**config.mk**
```make
export PLATFORM = asap7
export DESIGN_NAME = hv_bundle_ctrl
export DESIGN_NICKNAME = d
export VERILOG_FILES = /design/src/rtl/hv_bundle_ctrl.sv
export SDC_FILE = /design/constraint.sdc
export NUM_CORES = 1
export LEC_CHECK = 0
export ABC_AREA = 1
export BUFFER_PORTS_ARGS = -buffer_cell BUFx2_ASAP7_75t_R
export CORE_MARGIN = 1
export CORE_UTILIZATION = 50
export CORNER = TC
export CTS_BUF_LIST = BUFx8_ASAP7_75t_R BUFx16f_ASAP7_75t_R
export DETAILED_ROUTE_END_ITERATION = 7
export GPL_TIMING_DRIVEN = 0
export PLACE_DENSITY = 0.67
export RECOVER_POWER = 50
export REMOVE_ABC_BUFFERS = 1
export SLEW_MARGIN = 20
export SYNTH_ARGS = -nofsm -noshare
export SYNTH_HDL_FRONTEND = slang
export SYNTH_SLANG_ARGS = --single-unit
```
**constraint.sdc**
```tcl
# times in ps, capacitances in fF
create_clock -name clk -period 859 [get_ports clk]
set_input_delay 0 -clock clk [delete_from_list [all_inputs] [get_ports clk]]
set_output_delay 0 -clock clk [all_outputs]
set_load 1 [all_outputs]
```
**src/rtl/hv_bundle_ctrl.sv**
```systemverilog
// -----------------------------------------------------------------------------
// hv_bundle_ctrl
//
// Bundling controller for the HPU bipolar datapath. Incoming core-result beats
// are mapped lane by lane onto bipolar values:
//   store=1, bit=0 -> +1
//   store=1, bit=1 -> -1
//   store=0        ->  0
// These values are summed per lane in saturating signed accumulators. After
// the last beat the sums are majority-voted into a binary bundled
// hypervector, which is then held until the item-memory write path takes it.
//
// Sequencing: ACCUM -> THRESH -> HOLD -> ACCUM. Only one bundle is in flight
// at a time.
//
// Parameters
//   DIM    number of hypervector lanes per beat
//   CNT_W  signed accumulator width per lane (>= 2)
//
// Ports
//   clk        clock; all state changes on the rising edge
//   rst_n      asynchronous active-low reset
//   clear      synchronous abort; zeroes the accumulators and the beat count
//              and returns to ACCUM. A beat offered in the same cycle is
//              dropped.
//   in_valid   beat valid
//   in_ready   beat accepted when in_valid & in_ready (high only in ACCUM)
//   in_bits    core result bits, one per lane
//   in_store   1: the beat contributes +/-1 per lane; 0: it contributes 0
//              (the beat is still counted)
//   in_last    marks the final beat of the bundle
//   tie_bits   tie-break vector for lanes whose sum is zero; sampled in THRESH
//   out_valid  bundled vector valid
//   out_ready  consumer accepts when out_valid & out_ready
//   out_bits   bundled hypervector
//   beat_cnt   beats accepted in the current bundle, saturating at 16'hFFFF
// -----------------------------------------------------------------------------
module hv_bundle_ctrl #(
    parameter int DIM   = 32,
    parameter int CNT_W = 8
) (
    input  logic            clk,
    input  logic            rst_n,
    input  logic            clear,
    input  logic            in_valid,
    output logic            in_ready,
    input  logic [DIM-1:0]  in_bits,
    input  logic            in_store,
    input  logic            in_last,
    input  logic [DIM-1:0]  tie_bits,
    output logic            out_valid,
    input  logic            out_ready,
    output logic [DIM-1:0]  out_bits,
    output logic [15:0]     beat_cnt
);

    typedef enum logic [1:0] {
        ST_ACCUM  = 2'd0,
        ST_THRESH = 2'd1,
        ST_HOLD   = 2'd2
    } state_t;

    // Accumulator limits, expressed one bit wider than the accumulator so the
    // unclamped sum can be compared against them without overflowing.
    localparam logic signed [CNT_W:0] ACC_MAX = {2'b00, {(CNT_W-1){1'b1}}};
    localparam logic signed [CNT_W:0] ACC_MIN = {2'b11, {(CNT_W-1){1'b0}}};

    state_t                  state;
    logic signed [CNT_W-1:0] acc [DIM];

    // Bipolar value that one lane of a beat contributes to its accumulator.
    function automatic logic signed [1:0] lane_value(input logic store,
                                                     input logic bit_in);
        if (!store)
            return 2'sb00;
        else if (bit_in)
            return 2'sb11;      // -1
        else
            return 2'sb01;      // +1
    endfunction

    // Saturating add. The sum is formed one bit wider and clamped back into
    // the accumulator range, so a lane pinned at a limit stays there instead
    // of wrapping to the opposite sign.
    function automatic logic signed [CNT_W-1:0] sat_add(
        input logic signed [CNT_W-1:0] a,
        input logic signed [1:0]       v
    );
        logic signed [CNT_W:0] s;
        s = {a[CNT_W-1], a} + {{(CNT_W-1){v[1]}}, v};
        if (s > ACC_MAX)
            s = ACC_MAX;
        else if (s < ACC_MIN)
            s = ACC_MIN;
        return s[CNT_W-1:0];
    endfunction

    // Majority vote for one lane: a negative sum means the -1 (bit=1) votes
    // won, a positive sum means the +1 (bit=0) votes won, and an exact tie
    // takes the caller-supplied tie bit.
    function automatic logic vote(input logic signed [CNT_W-1:0] a,
                                  input logic                    tie);
        if (a < 0)
            return 1'b1;
        else if (a > 0)
            return 1'b0;
        else
            return tie;
    endfunction

    // Beat counter increment that sticks at all-ones.
    function automatic logic [15:0] cnt_inc(input logic [15:0] c);
        if (c == 16'hFFFF)
            return c;
        else
            return c + 16'd1;
    endfunction

    // Beats are accepted only in ACCUM. Deriving in_ready from the state
    // register alone keeps it free of any path from in_valid or out_ready.
    assign in_ready = (state == ST_ACCUM);

    always_ff @(posedge clk or negedge rst_n) begin
        if (!rst_n) begin
            state     <= ST_ACCUM;
            out_valid <= 1'b0;
            out_bits  <= '0;
            beat_cnt  <= '0;
            for (int i = 0; i < DIM; i++)
                acc[i] <= '0;
        end else if (clear) begin
            // Abort wins over everything. out_bits deliberately keeps its
            // last value; out_valid going low is what withdraws it.
            state     <= ST_ACCUM;
            out_valid <= 1'b0;
            beat_cnt  <= '0;
            for (int i = 0; i < DIM; i++)
                acc[i] <= '0;
        end else begin
            case (state)
                ST_ACCUM: begin
                    if (in_valid) begin
                        for (int i = 0; i < DIM; i++)
                            acc[i] <= sat_add(acc[i], lane_value(in_store, in_bits[i]));
                        beat_cnt <= cnt_inc(beat_cnt);
                        if (in_last)
                            state <= ST_THRESH;
                    end
                end

                ST_THRESH: begin
                    for (int i = 0; i < DIM; i++)
                        out_bits[i] <= vote(acc[i], tie_bits[i]);
                    out_valid <= 1'b1;
                    state     <= ST_HOLD;
                end

                ST_HOLD: begin
                    // out_bits and beat_cnt stay frozen until the consumer
                    // takes the vector.
                    if (out_valid && out_ready) begin
                        out_valid <= 1'b0;
                        beat_cnt  <= '0;
                        for (int i = 0; i < DIM; i++)
                            acc[i] <= '0;
                        state <= ST_ACCUM;
                    end
                end

                default: begin
                    state     <= ST_ACCUM;
                    out_valid <= 1'b0;
                end
            endcase
        end
    end

endmodule

```
# Word level (Yosys, flattened, before mapping)
# Index checks and enable logic that the tools add are counted.
[word_totals]
ff_bits = 307
input_bits = 71
out_inout_bits = 50
elab_cells = 519
[classes]
add_sub_neg = 33
magnitude_cmp = 128
eq_ne = 8
muxes = 305
n_bitwise = 1
reduce_logical = 8
[op_table]
columns = ["operator", "count"]
rows = [
  ["$mux W256", 3],
  ["$mux W8", 64],
  ["$pmux W256 S2", 1],
  ["$mux W2", 164],
  ["$add A8 B2 Y9", 32],
  ["$gt A9 B8 Y1 const B", 32],
  ["$lt A9 B8 Y1 const B", 32],
  ["$gt A8 B1 Y1 const B", 32],
  ["$lt A8 B1 Y1 const B", 32],
  ["$mux W1", 66],
  ["$mux W16", 4],
  ["$pmux W16 S2", 1],
  ["$add A16 B1 Y16 const B", 1],
  ["$eq A16 B16 Y1 const B", 1],
  ["$ne A3 B3 Y1 const B", 3],
  ["$pmux W2 S3", 1],
  ["$reduce_and A3 Y1", 2],
  ["$reduce_and A2 Y1", 2],
  ["$reduce_and A4 Y1", 1],
  ["$ne A3 B2 Y1 const B", 1],
  ["$pmux W1 S3", 1],
  ["$reduce_bool A3 Y1", 1],
  ["$eq A2 B1 Y1 const B", 1],
  ["$eq A2 B2 Y1 const B", 1],
  ["other kinds (4)", 4],
]

# Depth between registers and ports, before layout
# Gate-level depths: netlist of the first run.
[logic_depth]
depth_word = 12
depth_mapped = 18
ltp_nobuf = 15

# Worst setup path after synthesis of the first run
# Ideal clock, no wire load.
[synth_path]
path_kind = "input port to flip-flop"
start = "input port in_store"
end = "register acc[16] (netlist bit)"
arrival_time_ps = 501.7
slack_ps = 348.9
stages = 17
n_path_buf = 6
path_cell_list = "BUFx6f > BUFx12f > BUFx6f > BUFx2 > BUFx2 > NAND2x1 > FAx1 > INVx1 > FAx1 > INVx1 > OR3x1 > OA211x2 > BUFx3 > FAx1 > NAND2x1 > OA21x2 > AOI21x1"
[synth_via]
elab_chain_cells = 11
elab_cells_between_ends = 12
[synth_lines]
columns = ["element", "line", "rtl"]
rows = [
  ["start: declaration", "48", "input logic in_store,"],
  ["$mux W2 *", "74", "if (!store)"],
  ["$mux W2 *", "142", "if (in_valid) begin"],
  ["$mux W2 *", "140", "case (state)"],
  ["$mux W2 *", "131", "end else if (clear) begin"],
  ["$add A8 B2 Y9 *", "90", "s = {a[CNT_W-1], a} + {{(CNT_W-1){v[1]}}, v};"],
  ["$lt A9 B8 Y1", "93", "else if (s < ACC_MIN)"],
  ["$mux W8", "93", ""],
  ["$mux W8 *", "91", "if (s > ACC_MAX)"],
  ["$mux W256 *", "142", ""],
  ["$pmux W256 S2 *", "140", ""],
  ["$mux W256 *", "131", ""],
  ["end signal: indexed assignment", "144", "acc[i] <= sat_add(acc[i], lane_value(in_store, in_bits[i]));"],
  ["end: declaration", "69", "logic signed [CNT_W-1:0] acc [DIM];"],
]
# Mark *: on every way between the ends. The rest lies on a longest branch, timed or not. The select of a mux whose other input is x is not followed.
# A chain may end at the register's enable or synchronous reset.

# Final worst setup path of the first run
[layout_path]
start = "register out_valid"
end = "register beat_cnt[5]"
[layout_via]
elab_chain_cells = 3
[layout_lines]
columns = ["element", "line", "rtl"]
rows = [
  ["start: declaration", "51", "output logic out_valid,"],
  ["start signal: assignment", "126", "out_valid <= 1'b0;"],
  ["start signal: assignment", "135", "out_valid <= 1'b0;"],
  ["start signal: assignment", "154", "out_valid <= 1'b1;"],
  ["$logic_and A1 B1 Y1", "161", "if (out_valid && out_ready) begin"],
  ["$ne A3 B3 Y1 (no line)", "--", ""],
  ["$reduce_and A4 Y1 (no line)", "--", ""],
  ["end signal: assignment", "145", "beat_cnt <= cnt_inc(beat_cnt);"],
  ["end: declaration", "54", "output logic [15:0] beat_cnt"],
]
# No other way between the ends.

==> flow_metrics.tcl, run 1 <==
set metrics [dict create \
    ir_drop_v 0.00289 \
    fin_skew_ps 10.8 \
    synth_comb_area_leader "compound AO/OA/AOI/OAI gates" \
    violations "max-slew violations" \
    period_share_pct 81.0 \
    slew_violations 183 \
    crit_path_frequent_cell "BUFx6f" \
    rows 100 \
    drc_errors 0 \
    synth_warnings 1 \
    port_buffers 120 \
    power_density_mw_per_mm2 4030 \
    ant_nets 0 \
    worst_setup_path_start_kind "flip-flop" \
    synth_fa_ha_area_share_pct 3.65 \
    gp_congestion 0.550 \
    vias 25400 \
    synth_cells 2772 \
    dieWidth_um 29.3 \
    vias_per_cell 7.17 \
    yosysSeqAreaShare_pct 31.3 \
    start_util_pct 50.6 \
    cts_inserted_buffers 20 \
    synth_seq_cells 307 \
    worstPathArrival_ps 767 \
    grt-ovfl-total 0 \
    cp.required_ps 930 \
    syn_area_um2 372 \
    path_buf_inv 13 \
    syn-mean-instance-area_um2 0.134 \
    setup_viol 0 \
    worstPathCellList "INVx1 > AOI21x1 > BUFx2 > AND3x1 > BUFx2 > INVx1 > OAI21x1 > BUFx2 > NOR2x1 > BUFx6f > BUFx6f > BUFx6f > BUFx6f > INVx4 > BUFx24 > BUFx16f > BUFx16f > AOI21x1 > NAND2x1 > NAND2x1" \
    worstSetupPathType "flip-flop to flip-flop" \
    syn2layout_area_growth_pct 12.7 \
    fin_util_pct 57.0 \
    htreeDepth 1 \
    dp.cells 3384 \
    fin_nets 3419 \
    whs_path_depth 6 \
    relSlewSlack_pct -17.4 \
    drt_pre_antenna_iters 4 \
    post_cts_resize_count 0 \
    fin_crit_ps 696 \
    grt_first_pass_wirelength_um 11900 \
    antenna_cells 0 \
    synth-main-ff-cell "DFFASRHQNx1" \
    wl_per_cell_um 2.04 \
    die_h_um 29.3 \
    grt_max_degree 73 \
    synthSimpleGateAreaFrac_pct 19.1 \
    cp_max_fo 39 \
    final_cells 3550 \
    status "finished with violations" \
    path_delay_family "buffers and inverters" \
    cap_violations 0 \
    worst-path-stages 20 \
    first_iter_violations 374 \
    max_stage_delay_ps 98 \
    cts.sinks 307 \
    cts_tree "done" \
    rsz0062_at_grt "no" \
    wl_um 7240 \
    clk_latency_ps 94 \
    dieArea_um2 857 \
    grtUsageTotal_pct 10.1 \
    leakagePower_nw 302 \
    tightestPinTransition_ps 376 \
    synth_cell_types 42 \
    clkSlewWorstSetupHoldPaths_ps 18 \
    io_pins 121 \
    synth_compound_area_share_pct 25.2 \
    layout-drive-gt1-share_pct 28.7 \
    async_reset_ff_share_pct 100 \
    grt_pass1_vias 24500 \
    tns_ps 0 \
    hold_path_class "input port to flip-flop" \
    finalHoldViolations 0 \
    clk_path_buf_depth 3 \
    hpwlAfterDp_um 5230 \
    coreArea_um2 735 \
    power_mw 1.69 \
    cts_root_buf "BUFx8" \
    worst_setup_path_end_kind "flip-flop" \
    ff2ff_path_depth 20 \
    slowest_stage "AOI21x1" \
    fmax_mhz 1440 \
    synthXorXnorAreaFrac_pct 14.1 \
]
[layer usage]
metal / track usage [%] / vias up / routed length [um]
M3: 22.3 / 1070 / 3820
M6: 0 / 0 / 0
M5: 1.40 / 0 / 151
M1: - / 9676 / -
M2: 24.0 / 14600 / 2760
M7: 0 / - / 0
M4: 1.34 / 130 / 506
[kinds of logic after synthesis]
logic type | Yosys count
xor+xnor | 326
flops | 307
buf+inv | 469
simple gates | 768
other cells | 1
fa+ha+maj | 69
compound gates | 832
[final timing paths]
check	from	endpoint	slack, ps
worst max-delay path	out_valid$_DFFE_PN0P_	beat_cnt[5]$_DFFE_PN0P_	163
worst min-delay path	tie_bits[4]	out_bits[4]$_DFFE_PN0P_	4
worst max register to register	out_valid$_DFFE_PN0P_	beat_cnt[5]$_DFFE_PN0P_	163
worst min register to register	out_bits[16]$_DFFE_PN0P_	out_bits[16]$_DFFE_PN0P_	56
max in group asynchronous	rst_n	acc[85]$_DFFE_PN0P_	453
min in group asynchronous	rst_n	acc[110]$_DFFE_PN0P_	8
[sequential cells by signal, summed over array words and instances, names as in the netlist]
register and cells:
acc 256, out_bits 32, beat_cnt 16, state 2, out_valid 1
[final cells by class]
class,instances,area [um^2]
clock buffers,25,7.00
clock inverters,10,0.758
fillers,3857,316
inverters,365,16.2
multi-input cells,1995,231
flip-flops and latches,307,116
well taps,251,7.32
tie cells,307,13.4
repair buffers,290,27.4
[report_power, final]
part / internal, mW / switching, mW
logic: 0.416 / 0.436
registers: 0.412 / 0.0891
clock network: 0.175 / 0.160
[cells in the final DEF (no fill, tap or decap), drive strengths merged, types with 12 or more instances in the layout]
master	Yosys	routed
NOR2	138	138
AND3	53	53
OA21	92	92
INV	365	375
AND5	19	19
XOR2	251	251
DFFASRHQN	307	307
OAI21	178	178
AO21	198	198
AOI22	16	16
TIEHI	1	307
AO22	46	46
FA	62	62
BUF	104	315
OR3	39	39
NAND3	12	12
OAI22	79	79
NAND2	323	323
AND2	93	93
OR2	65	65
AOI21	209	209
XNOR2	75	75
[repair_timing]
| action | 4_1_cts | 5_1_grt |
|---|---|---|
| setup buffers | 0 | 0 |
| endpoints found under the hold margin | 386 | 0 |
| hold buffers | 131 | 0 |
[stage by stage]
stage	setup WS, ps	hold WS, ps	cell area, um^2
finish	163	4.42	419
global route	141	0.866	419
CTS	184	0.0764	421
floorplan	-1066	-21.2	377
detailed placement	211	11.9	403
global placement	-1867	25.3	393
[cell usage after synthesis, types with 11 or more instances]
cell,instances,area share [%]
OR5x1,11,0.34
OAI21x1,178,5.6
OAI22x1,79,3.1
AOI22x1,16,0.63
NAND2x2,19,0.74
BUFx3,12,0.28
OR2x2,65,1.5
OR3x1,39,0.92
NOR2x1,137,3.2
XNOR2x2,75,3.2
NAND2x1,304,7.1
AND3x1,53,1.2
AND4x1,11,0.30
AND2x2,93,2.2
INVx1,354,4.2
BUFx2,78,1.5
FAx1,62,3.4
AO21x1,198,4.7
DFFASRHQNx1,307,31
AND5x1,19,0.60
OA21x2,92,2.5
AOI21x1,209,6.6
XOR2x2,251,11
AO22x1,46,1.6
[tightest hold or removal path, delay by kind of cell]
kind,cells,cell delay [ps]
AND/OR/NAND/NOR,3,62
buffers and inverters,2,33
AO/OA/AOI/OAI,1,17
(Power assumes the default switching activity.)
==> run 2: changes to the inputs <==
- ABC_AREA: 1 -> 0
- PLACE_DENSITY: 0.67 -> 0.7
- clock period: 859 -> 590 ps (I/O delays scaled with it)
==> run 2 against run 1 <==
  * The run still ends with max-slew violations unresolved
  * Global-route usage is 0.57 points higher
  * Register-to-register slack worse by 99 ps
  * Flip-flop and latch count stayed put
  * Power is 40% higher
  * Clock power is 48% higher
  * Sequential share of layout area is 1.3 points higher
  * Wire length is 4.5% higher
  * Combinational power is 24% higher
  * Clock-buffer cell count is 1 higher
  * Sequential power is 59% higher
  * Critical path type is now input port to flip-flop
  * Critical endpoint is now acc[240]$_DFFE_PN0P_
  * Largest power group unchanged
==> flow_metrics.tcl, run 2 <==
set metrics [dict create \
    finalHoldViolations 0 \
    start_util_pct 50.5 \
    yosys.area.top_type_share_pct 32.7 \
    largest_register_ffs 256 \
    syn-mean-instance-area_um2 0.133 \
    post-place-ws_ps -22.8 \
    layout_commonest_cell "INVx1" \
    async_reset_ff_share_pct 100 \
    cts_setup_buffers 0 \
    gp_congestion 0.565 \
    whs_ps 3.80 \
    drt_pre_antenna_iters 4 \
    r2r-end "acc[240]$_DFFE_PN0P_" \
    status "finished with violations" \
    synth_cell_types 42 \
    yosysMostFrequentCell "INVx1" \
    hpwlAfterDp_um 5280 \
    fmax_mhz 1710 \
    cp.required_ps 655 \
    worst_setup_path_end_kind "flip-flop" \
    cap_violations 0 \
    reg_top3 "acc x256, out_bits x32, beat_cnt x16" \
    grtUsageTotal_pct 10.7 \
    wl_per_cell_um 2.22 \
    synth_common_cells "INVx1, DFFASRHQNx1, OA21x2, XNOR2x2, BUFx2" \
    critPathLaunch "in_store" \
    nFillCells 3661 \
    grt_max_degree 81 \
    syn2layout_area_growth_pct 12.6 \
    grt-ovfl-total 0 \
    ir_drop_v 0.00394 \
    vias_per_cell 8.07 \
    ant_nets 0 \
    layout_setup_ws_ps 5.35 \
    synth_comb_area_leader "simple AND/OR/NAND/NOR gates" \
    htreeDepth 1 \
    cp_max_fo 80 \
    vias 27500 \
    max_stage_delay_ps 147 \
    synth_seq_cells 307 \
    clkSlewWorstSetupHoldPaths_ps 19 \
    hold_path_class "input port to flip-flop" \
    tns_ps 0 \
    drc_errors 0 \
    top_register "acc" \
    grt_first_pass_wirelength_um 12200 \
    worstPathArrival_ps 650 \
    rows 98 \
    synthSimpleGateAreaFrac_pct 23.0 \
    dp.cells 3231 \
    period_share_pct 99.1 \
    worstPathCellList "BUFx2 > BUFx8 > BUFx24 > INVx2 > AO21x1 > AND4x1 > OA21x2 > AOI21x1 > FAx1 > BUFx2 > BUFx3 > MAJx2 > OAI22x1" \
    synthXorXnorAreaFrac_pct 9.87 \
    power_density_mw_per_mm2 5890 \
    io_pins 121 \
    dieArea_um2 823 \
    slowest_stage "FAx1" \
    fin_util_pct 56.9 \
    clk_path_buf_depth 3 \
    setup_viol 0 \
    ff2ff_path_depth 11 \
    violations "max-slew violations" \
    cts_tree "done" \
    fin_skew_ps 9.10 \
    yosysTopAreaCell "DFFASRHQNx1" \
    synth_cells 2668 \
    relSlewSlack_pct -19.1 \
    dieWidth_um 28.7 \
    crit_path_frequent_cell "BUFx2" \
    yosysSeqAreaShare_pct 32.7 \
    port_buffers 120 \
    leakagePower_nw 288 \
    final_cells 3403 \
    worst_setup_path_start_kind "input port" \
    cp-endpoint "acc[240]$_DFFE_PN0P_" \
    synth_warnings 1 \
    tightestPinTransition_ps 381 \
    first_iter_violations 832 \
    antenna_cells 0 \
    r2r_start "acc[242]$_DFFE_PN0P_" \
    synthTopCellsByArea "DFFASRHQNx1, XNOR2x2, OA21x2" \
    r2r_slack_ps 64 \
    grt_pass1_vias 24800 \
    rsz0062_at_grt "no" \
    cts_root_buf "BUFx8" \
    layout-drive-gt1-share_pct 30.0 \
    coreArea_um2 704 \
    cts_inserted_buffers 20 \
    cts.sinks 307 \
    syn_area_um2 356 \
    fin_crit_ps 585 \
    synth-main-ff-cell "DFFASRHQNx1" \
    synth_fa_ha_area_share_pct 4.74 \
    final_cell_mix "INVx1, DFFASRHQNx1, TIEHIx1" \
    synth_compound_area_share_pct 22.0 \
    clk_latency_ps 91 \
    die_h_um 28.7 \
    wl_um 7570 \
    worstSetupPathType "input port to flip-flop" \
    slew_violations 225 \
    fin_nets 3276 \
]
## run 2: changes by cell type after synthesis, sizes merged, moves of 73 or more
| cell | delta |
|---|---|
| AND3 | +85 |
| AND4 | +99 |
| AOI21 | -182 |
| BUF | +73 |
| NAND2 | -244 |
| OA21 | +96 |
| OAI21 | -118 |
| OR3 | +91 |
| XNOR2 | +105 |
| XOR2 | -212 |
## run 2: final cells by class
| class | instances | area, um^2 | area share (%) |
|---|---|---|---|
| multi-input cells | 1861 | 212 | 53.0 |
| flip-flops and latches | 307 | 116 | 29.0 |
| repair buffers | 324 | 29.5 | 7.37 |
| inverters | 322 | 14.1 | 3.53 |
| tie cells | 307 | 13.4 | 3.35 |
| clock buffers | 26 | 7.17 | 1.79 |
| well taps | 246 | 7.17 | 1.79 |
| clock inverters | 10 | 0.758 | 0.189 |
## run 2: cells by family (layout without fill, tap and decap cells)
logic type,Yosys count,count (layout)
and+or+nand+nor,861,861
DFF,307,307
AOI/OAI and AO/OA,687,687
xor gates and xnor gates,219,219
other,1,307
buffers and inverters,499,682
adders and majority gates,94,94
## run 2: how the worst min path moves through the flow
stage / start / endpoint / slack [ps] / cells after the start
global route: tie_bits[4] / out_bits[4]$_DFFE_PN0P_ / 0.08 / 6
finish: tie_bits[4] / out_bits[4]$_DFFE_PN0P_ / 4 / 6
CTS: in_bits[10] / acc[174]$_DFFE_PN0P_ / 0.07 / 5
detailed placement: rst_n / acc[31]$_DFFE_PN0P_ / 10 / 1
floorplan: rst_n / acc[0]$_DFFE_PN0P_ / -21 / 0
global placement: in_last / state[0]$_DFFE_PN0P_ / 24 / 2
## run 2: metrics by stage
stage / power [mW] / cell area [um^2]
floorplan: 1.67 / 356
global placement: 1.83 / 372
detailed placement: 1.85 / 385
CTS: 2.36 / 402
global route: 2.44 / 401
finish: 2.36 / 401
## run 2: power breakdown
group | leakage, nW | switching [mW] | internal [mW] | total (mW)
Clock | 11.9 | 0.236 | 0.261 | 0.497
Sequential | 47.7 | 0.191 | 0.608 | 0.799
Combinational | 229 | 0.468 | 0.596 | 1.06
## run 2: timing repair
action	4_1_cts	5_1_grt
hold endpoints to repair	369	0
hold buffers	136	0
gates resized for setup	0	0
## run 2: critical path: cells and delay by family
kind | cells | cell delay (ps)
buf+inv | 6 | 281
fa+ha+maj | 2 | 178
compound gates | 4 | 94
simple gates | 1 | 33
## run 2: metal layers
layer	global-route usage [%]	wire [um]	up-vias	part of all wire, %
M1	-	-	9978	-
M2	25.9	2780	15700	37
M3	23.0	3910	1680	52
M4	1.39	702	125	9.3
M5	1.63	169	0	2.2
M6	0	0	0	0
M7	0	0	-	0
==> run 3: changes to the inputs <==
- CORE_UTILIZATION: 50 -> 35
- CTS_CLUSTER_DIAMETER: not set -> 50
- PLACE_DENSITY: 0.7 -> 0.52
- clock period: 590 -> 520 ps (I/O delays scaled with it)
==> run 3 against run 2 <==
  * Core utilization is 17 points lower
  * Sequential power is 14% higher
  * Clock power is 21% higher
  * The flow still finishes with violations (max-slew violations)
  * Flip-flop and latch count stayed put
==> flow_metrics.tcl, run 3 (synthesis results as in run 2) <==
set metrics [dict create \
    worst_setup_path_end_kind "flip-flop" \
    clkSlewWorstSetupHoldPaths_ps 18 \
    cts_inserted_buffers 22 \
    syn2layout_area_growth_pct 14.2 \
    min-delay-start "tie_bits[4]" \
    grt_first_pass_wirelength_um 12800 \
    first_iter_violations 748 \
    coreArea_mm2 0.00101 \
    whs_path_depth 6 \
    worstPathCellList "BUFx2 > BUFx8 > BUFx24 > BUFx24 > NAND2x1 > FAx1 > INVx1 > FAx1 > INVx1 > OR4x1 > AO22x1 > FAx1 > AND2x2 > AO21x1 > OA21x2 > OA21x2" \
    vias 27200 \
    layout_setup_ws_ps 19.5 \
    drc_errors 0 \
    r2r_start "acc[25]$_DFFE_PN0P_" \
    io_pins 121 \
    gp_congestion 0.545 \
    htreeDepth 1 \
    busiest_layer "M2" \
    whs_ps 4.60 \
    m3_usage_pct 17.1 \
    wl_um 8210 \
    ant_nets 0 \
    r2r_slack_ps 44 \
    finalHoldViolations 0 \
    grt_use_m4_pct 1.15 \
    clk_latency_ps 94 \
    final_cells 3484 \
    fmax_mhz 2000 \
    slew_violations 208 \
    grt_pass1_vias 24900 \
    crit_path_frequent_cell "FAx1" \
    setup_viol 0 \
    port_buffers 120 \
    use_m2_pct 20.6 \
    min_to "out_bits[4]$_DFFE_PN0P_" \
    placed_area_um2 386 \
    clk_path_buf_depth 3 \
    layout_commonest_cell "INVx1" \
    period_share_pct 96.2 \
    violations "max-slew violations" \
    ir_drop_v 0.00348 \
    cts.sinks 307 \
    antenna_cells 0 \
    rsz0062_at_grt "no" \
    dp.cells 3279 \
    die_h_um 33.9 \
    dieArea_mm2 0.00115 \
    layout-drive-gt1-share_pct 30.7 \
    fin_crit_ps 500 \
    fin_nets 3308 \
    r2r-end "acc[24]$_DFFE_PN0P_" \
    start_util_pct 35.4 \
    grt-ovfl-total 0 \
    worstSetupPathType "input port to flip-flop" \
    tns_ps 0 \
    hold_path_class "input port to flip-flop" \
    leakagePower_nw 294 \
    slowest_stage "BUFx24" \
    final_cell_mix "INVx1, DFFASRHQNx1, TIEHIx1" \
    final_area_um2 406 \
    cp_max_fo 71 \
    worst_setup_path_start_kind "input port" \
    vias_per_cell 7.81 \
    relSlewSlack_pct -20.6 \
    grt_max_degree 81 \
    fin_skew_ps 9.56 \
    dieWidth_um 33.9 \
    cts_root_buf "BUFx8" \
    worstPathArrival_ps 583 \
    post-place-ws_ps -48.3 \
    power_density_mw_per_mm2 6710 \
    drt_pre_antenna_iters 4 \
    cts_tree "done" \
    fin_util_pct 40.4 \
    reg_top3 "acc x256, out_bits x32, beat_cnt x16" \
    top_register "acc" \
    cap_violations 0 \
    max_stage_delay_ps 56 \
    hpwlAfterDp_um 5660 \
    largest_register_ffs 256 \
    status "finished with violations" \
    rows 117 \
    cp.required_ps 603 \
    tightestPinTransition_ps 386 \
    ff2ff_path_depth 10 \
    wl_per_cell_um 2.36 \
    power_mw 2.73 \
    grtUsageTotal_pct 8.25 \
]
==> run 3: cell count changes in the layout (fill, tap and decap cells not counted), moves of 2 or more <==
cell / change
BUFx2: +21
BUFx16f: +5
BUFx3: +4
INVx2: +3
BUFx12f: -2
==> run 3: report_power, final <==
group | total (mW) | internal [mW] | switching (mW) | leakage, nW
registers | 0.907 | 0.691 | 0.217 | 47.7
logic | 1.22 | 0.684 | 0.534 | 233
clock network | 0.600 | 0.326 | 0.274 | 13.0
total | 2.73 | 1.70 | 1.02 | 294
==> run 3: final cells by class <==
class | count | area, um^2
tie | 307 | 13.4
tap | 293 | 8.54
timing repair buffer | 354 | 32.9
clock buffer | 29 | 7.99
sequential | 307 | 116
inverter | 322 | 14.1
fill | 4983 | 600
multi-input combinational | 1861 | 212
clock inverter | 11 | 0.671
==> run 3: worst max path at each step <==
stage,start,endpoint,slack [ps],depth (start not counted)
floorplan,state[1]$_DFFE_PN0P_,acc[69]$_DFFE_PN0P_,-388,6
global placement,in_store,acc[246]$_DFFE_PN0P_,-770,11
detailed placement,in_store,acc[22]$_DFFE_PN0P_,-48,15
CTS,acc[242]$_DFFE_PN0P_,acc[243]$_DFFE_PN0P_,6,10
global route,in_store,acc[16]$_DFFE_PN0P_,7,16
finish,in_store,acc[16]$_DFFE_PN0P_,20,16
==> run 3: worst max-delay path, delay by kind of cell <==
| family | cells | cell delay, ps |
|---|---|---|
| AO/OA/AOI/OAI | 4 | 111 |
| adder cells (fa/ha/maj) | 3 | 129 |
| buffers and inverters | 6 | 170 |
| AND/OR/NAND/NOR | 3 | 98 |
==> run 3: what timing repair did <==
item                                    in CTS  in global routing
setup buffers                                0                  7
hold buffers                               155                  1
endpoints found under the setup margin       0                 16
endpoints found under the hold margin      378                  1
==> run 3: per-layer routing <==
| layer | wire [um] | share of wire (%) | vias up |
|---|---|---|---|
| M7 | 0 | 0 | - |
| M6 | 0 | 0 | 0 |
| M5 | 188 | 2.3 | 0 |
| M4 | 592 | 7.2 | 114 |
| M3 | 4090 | 50 | 1359 |
| M2 | 3340 | 41 | 15700 |
| M1 | - | - | 10000 |
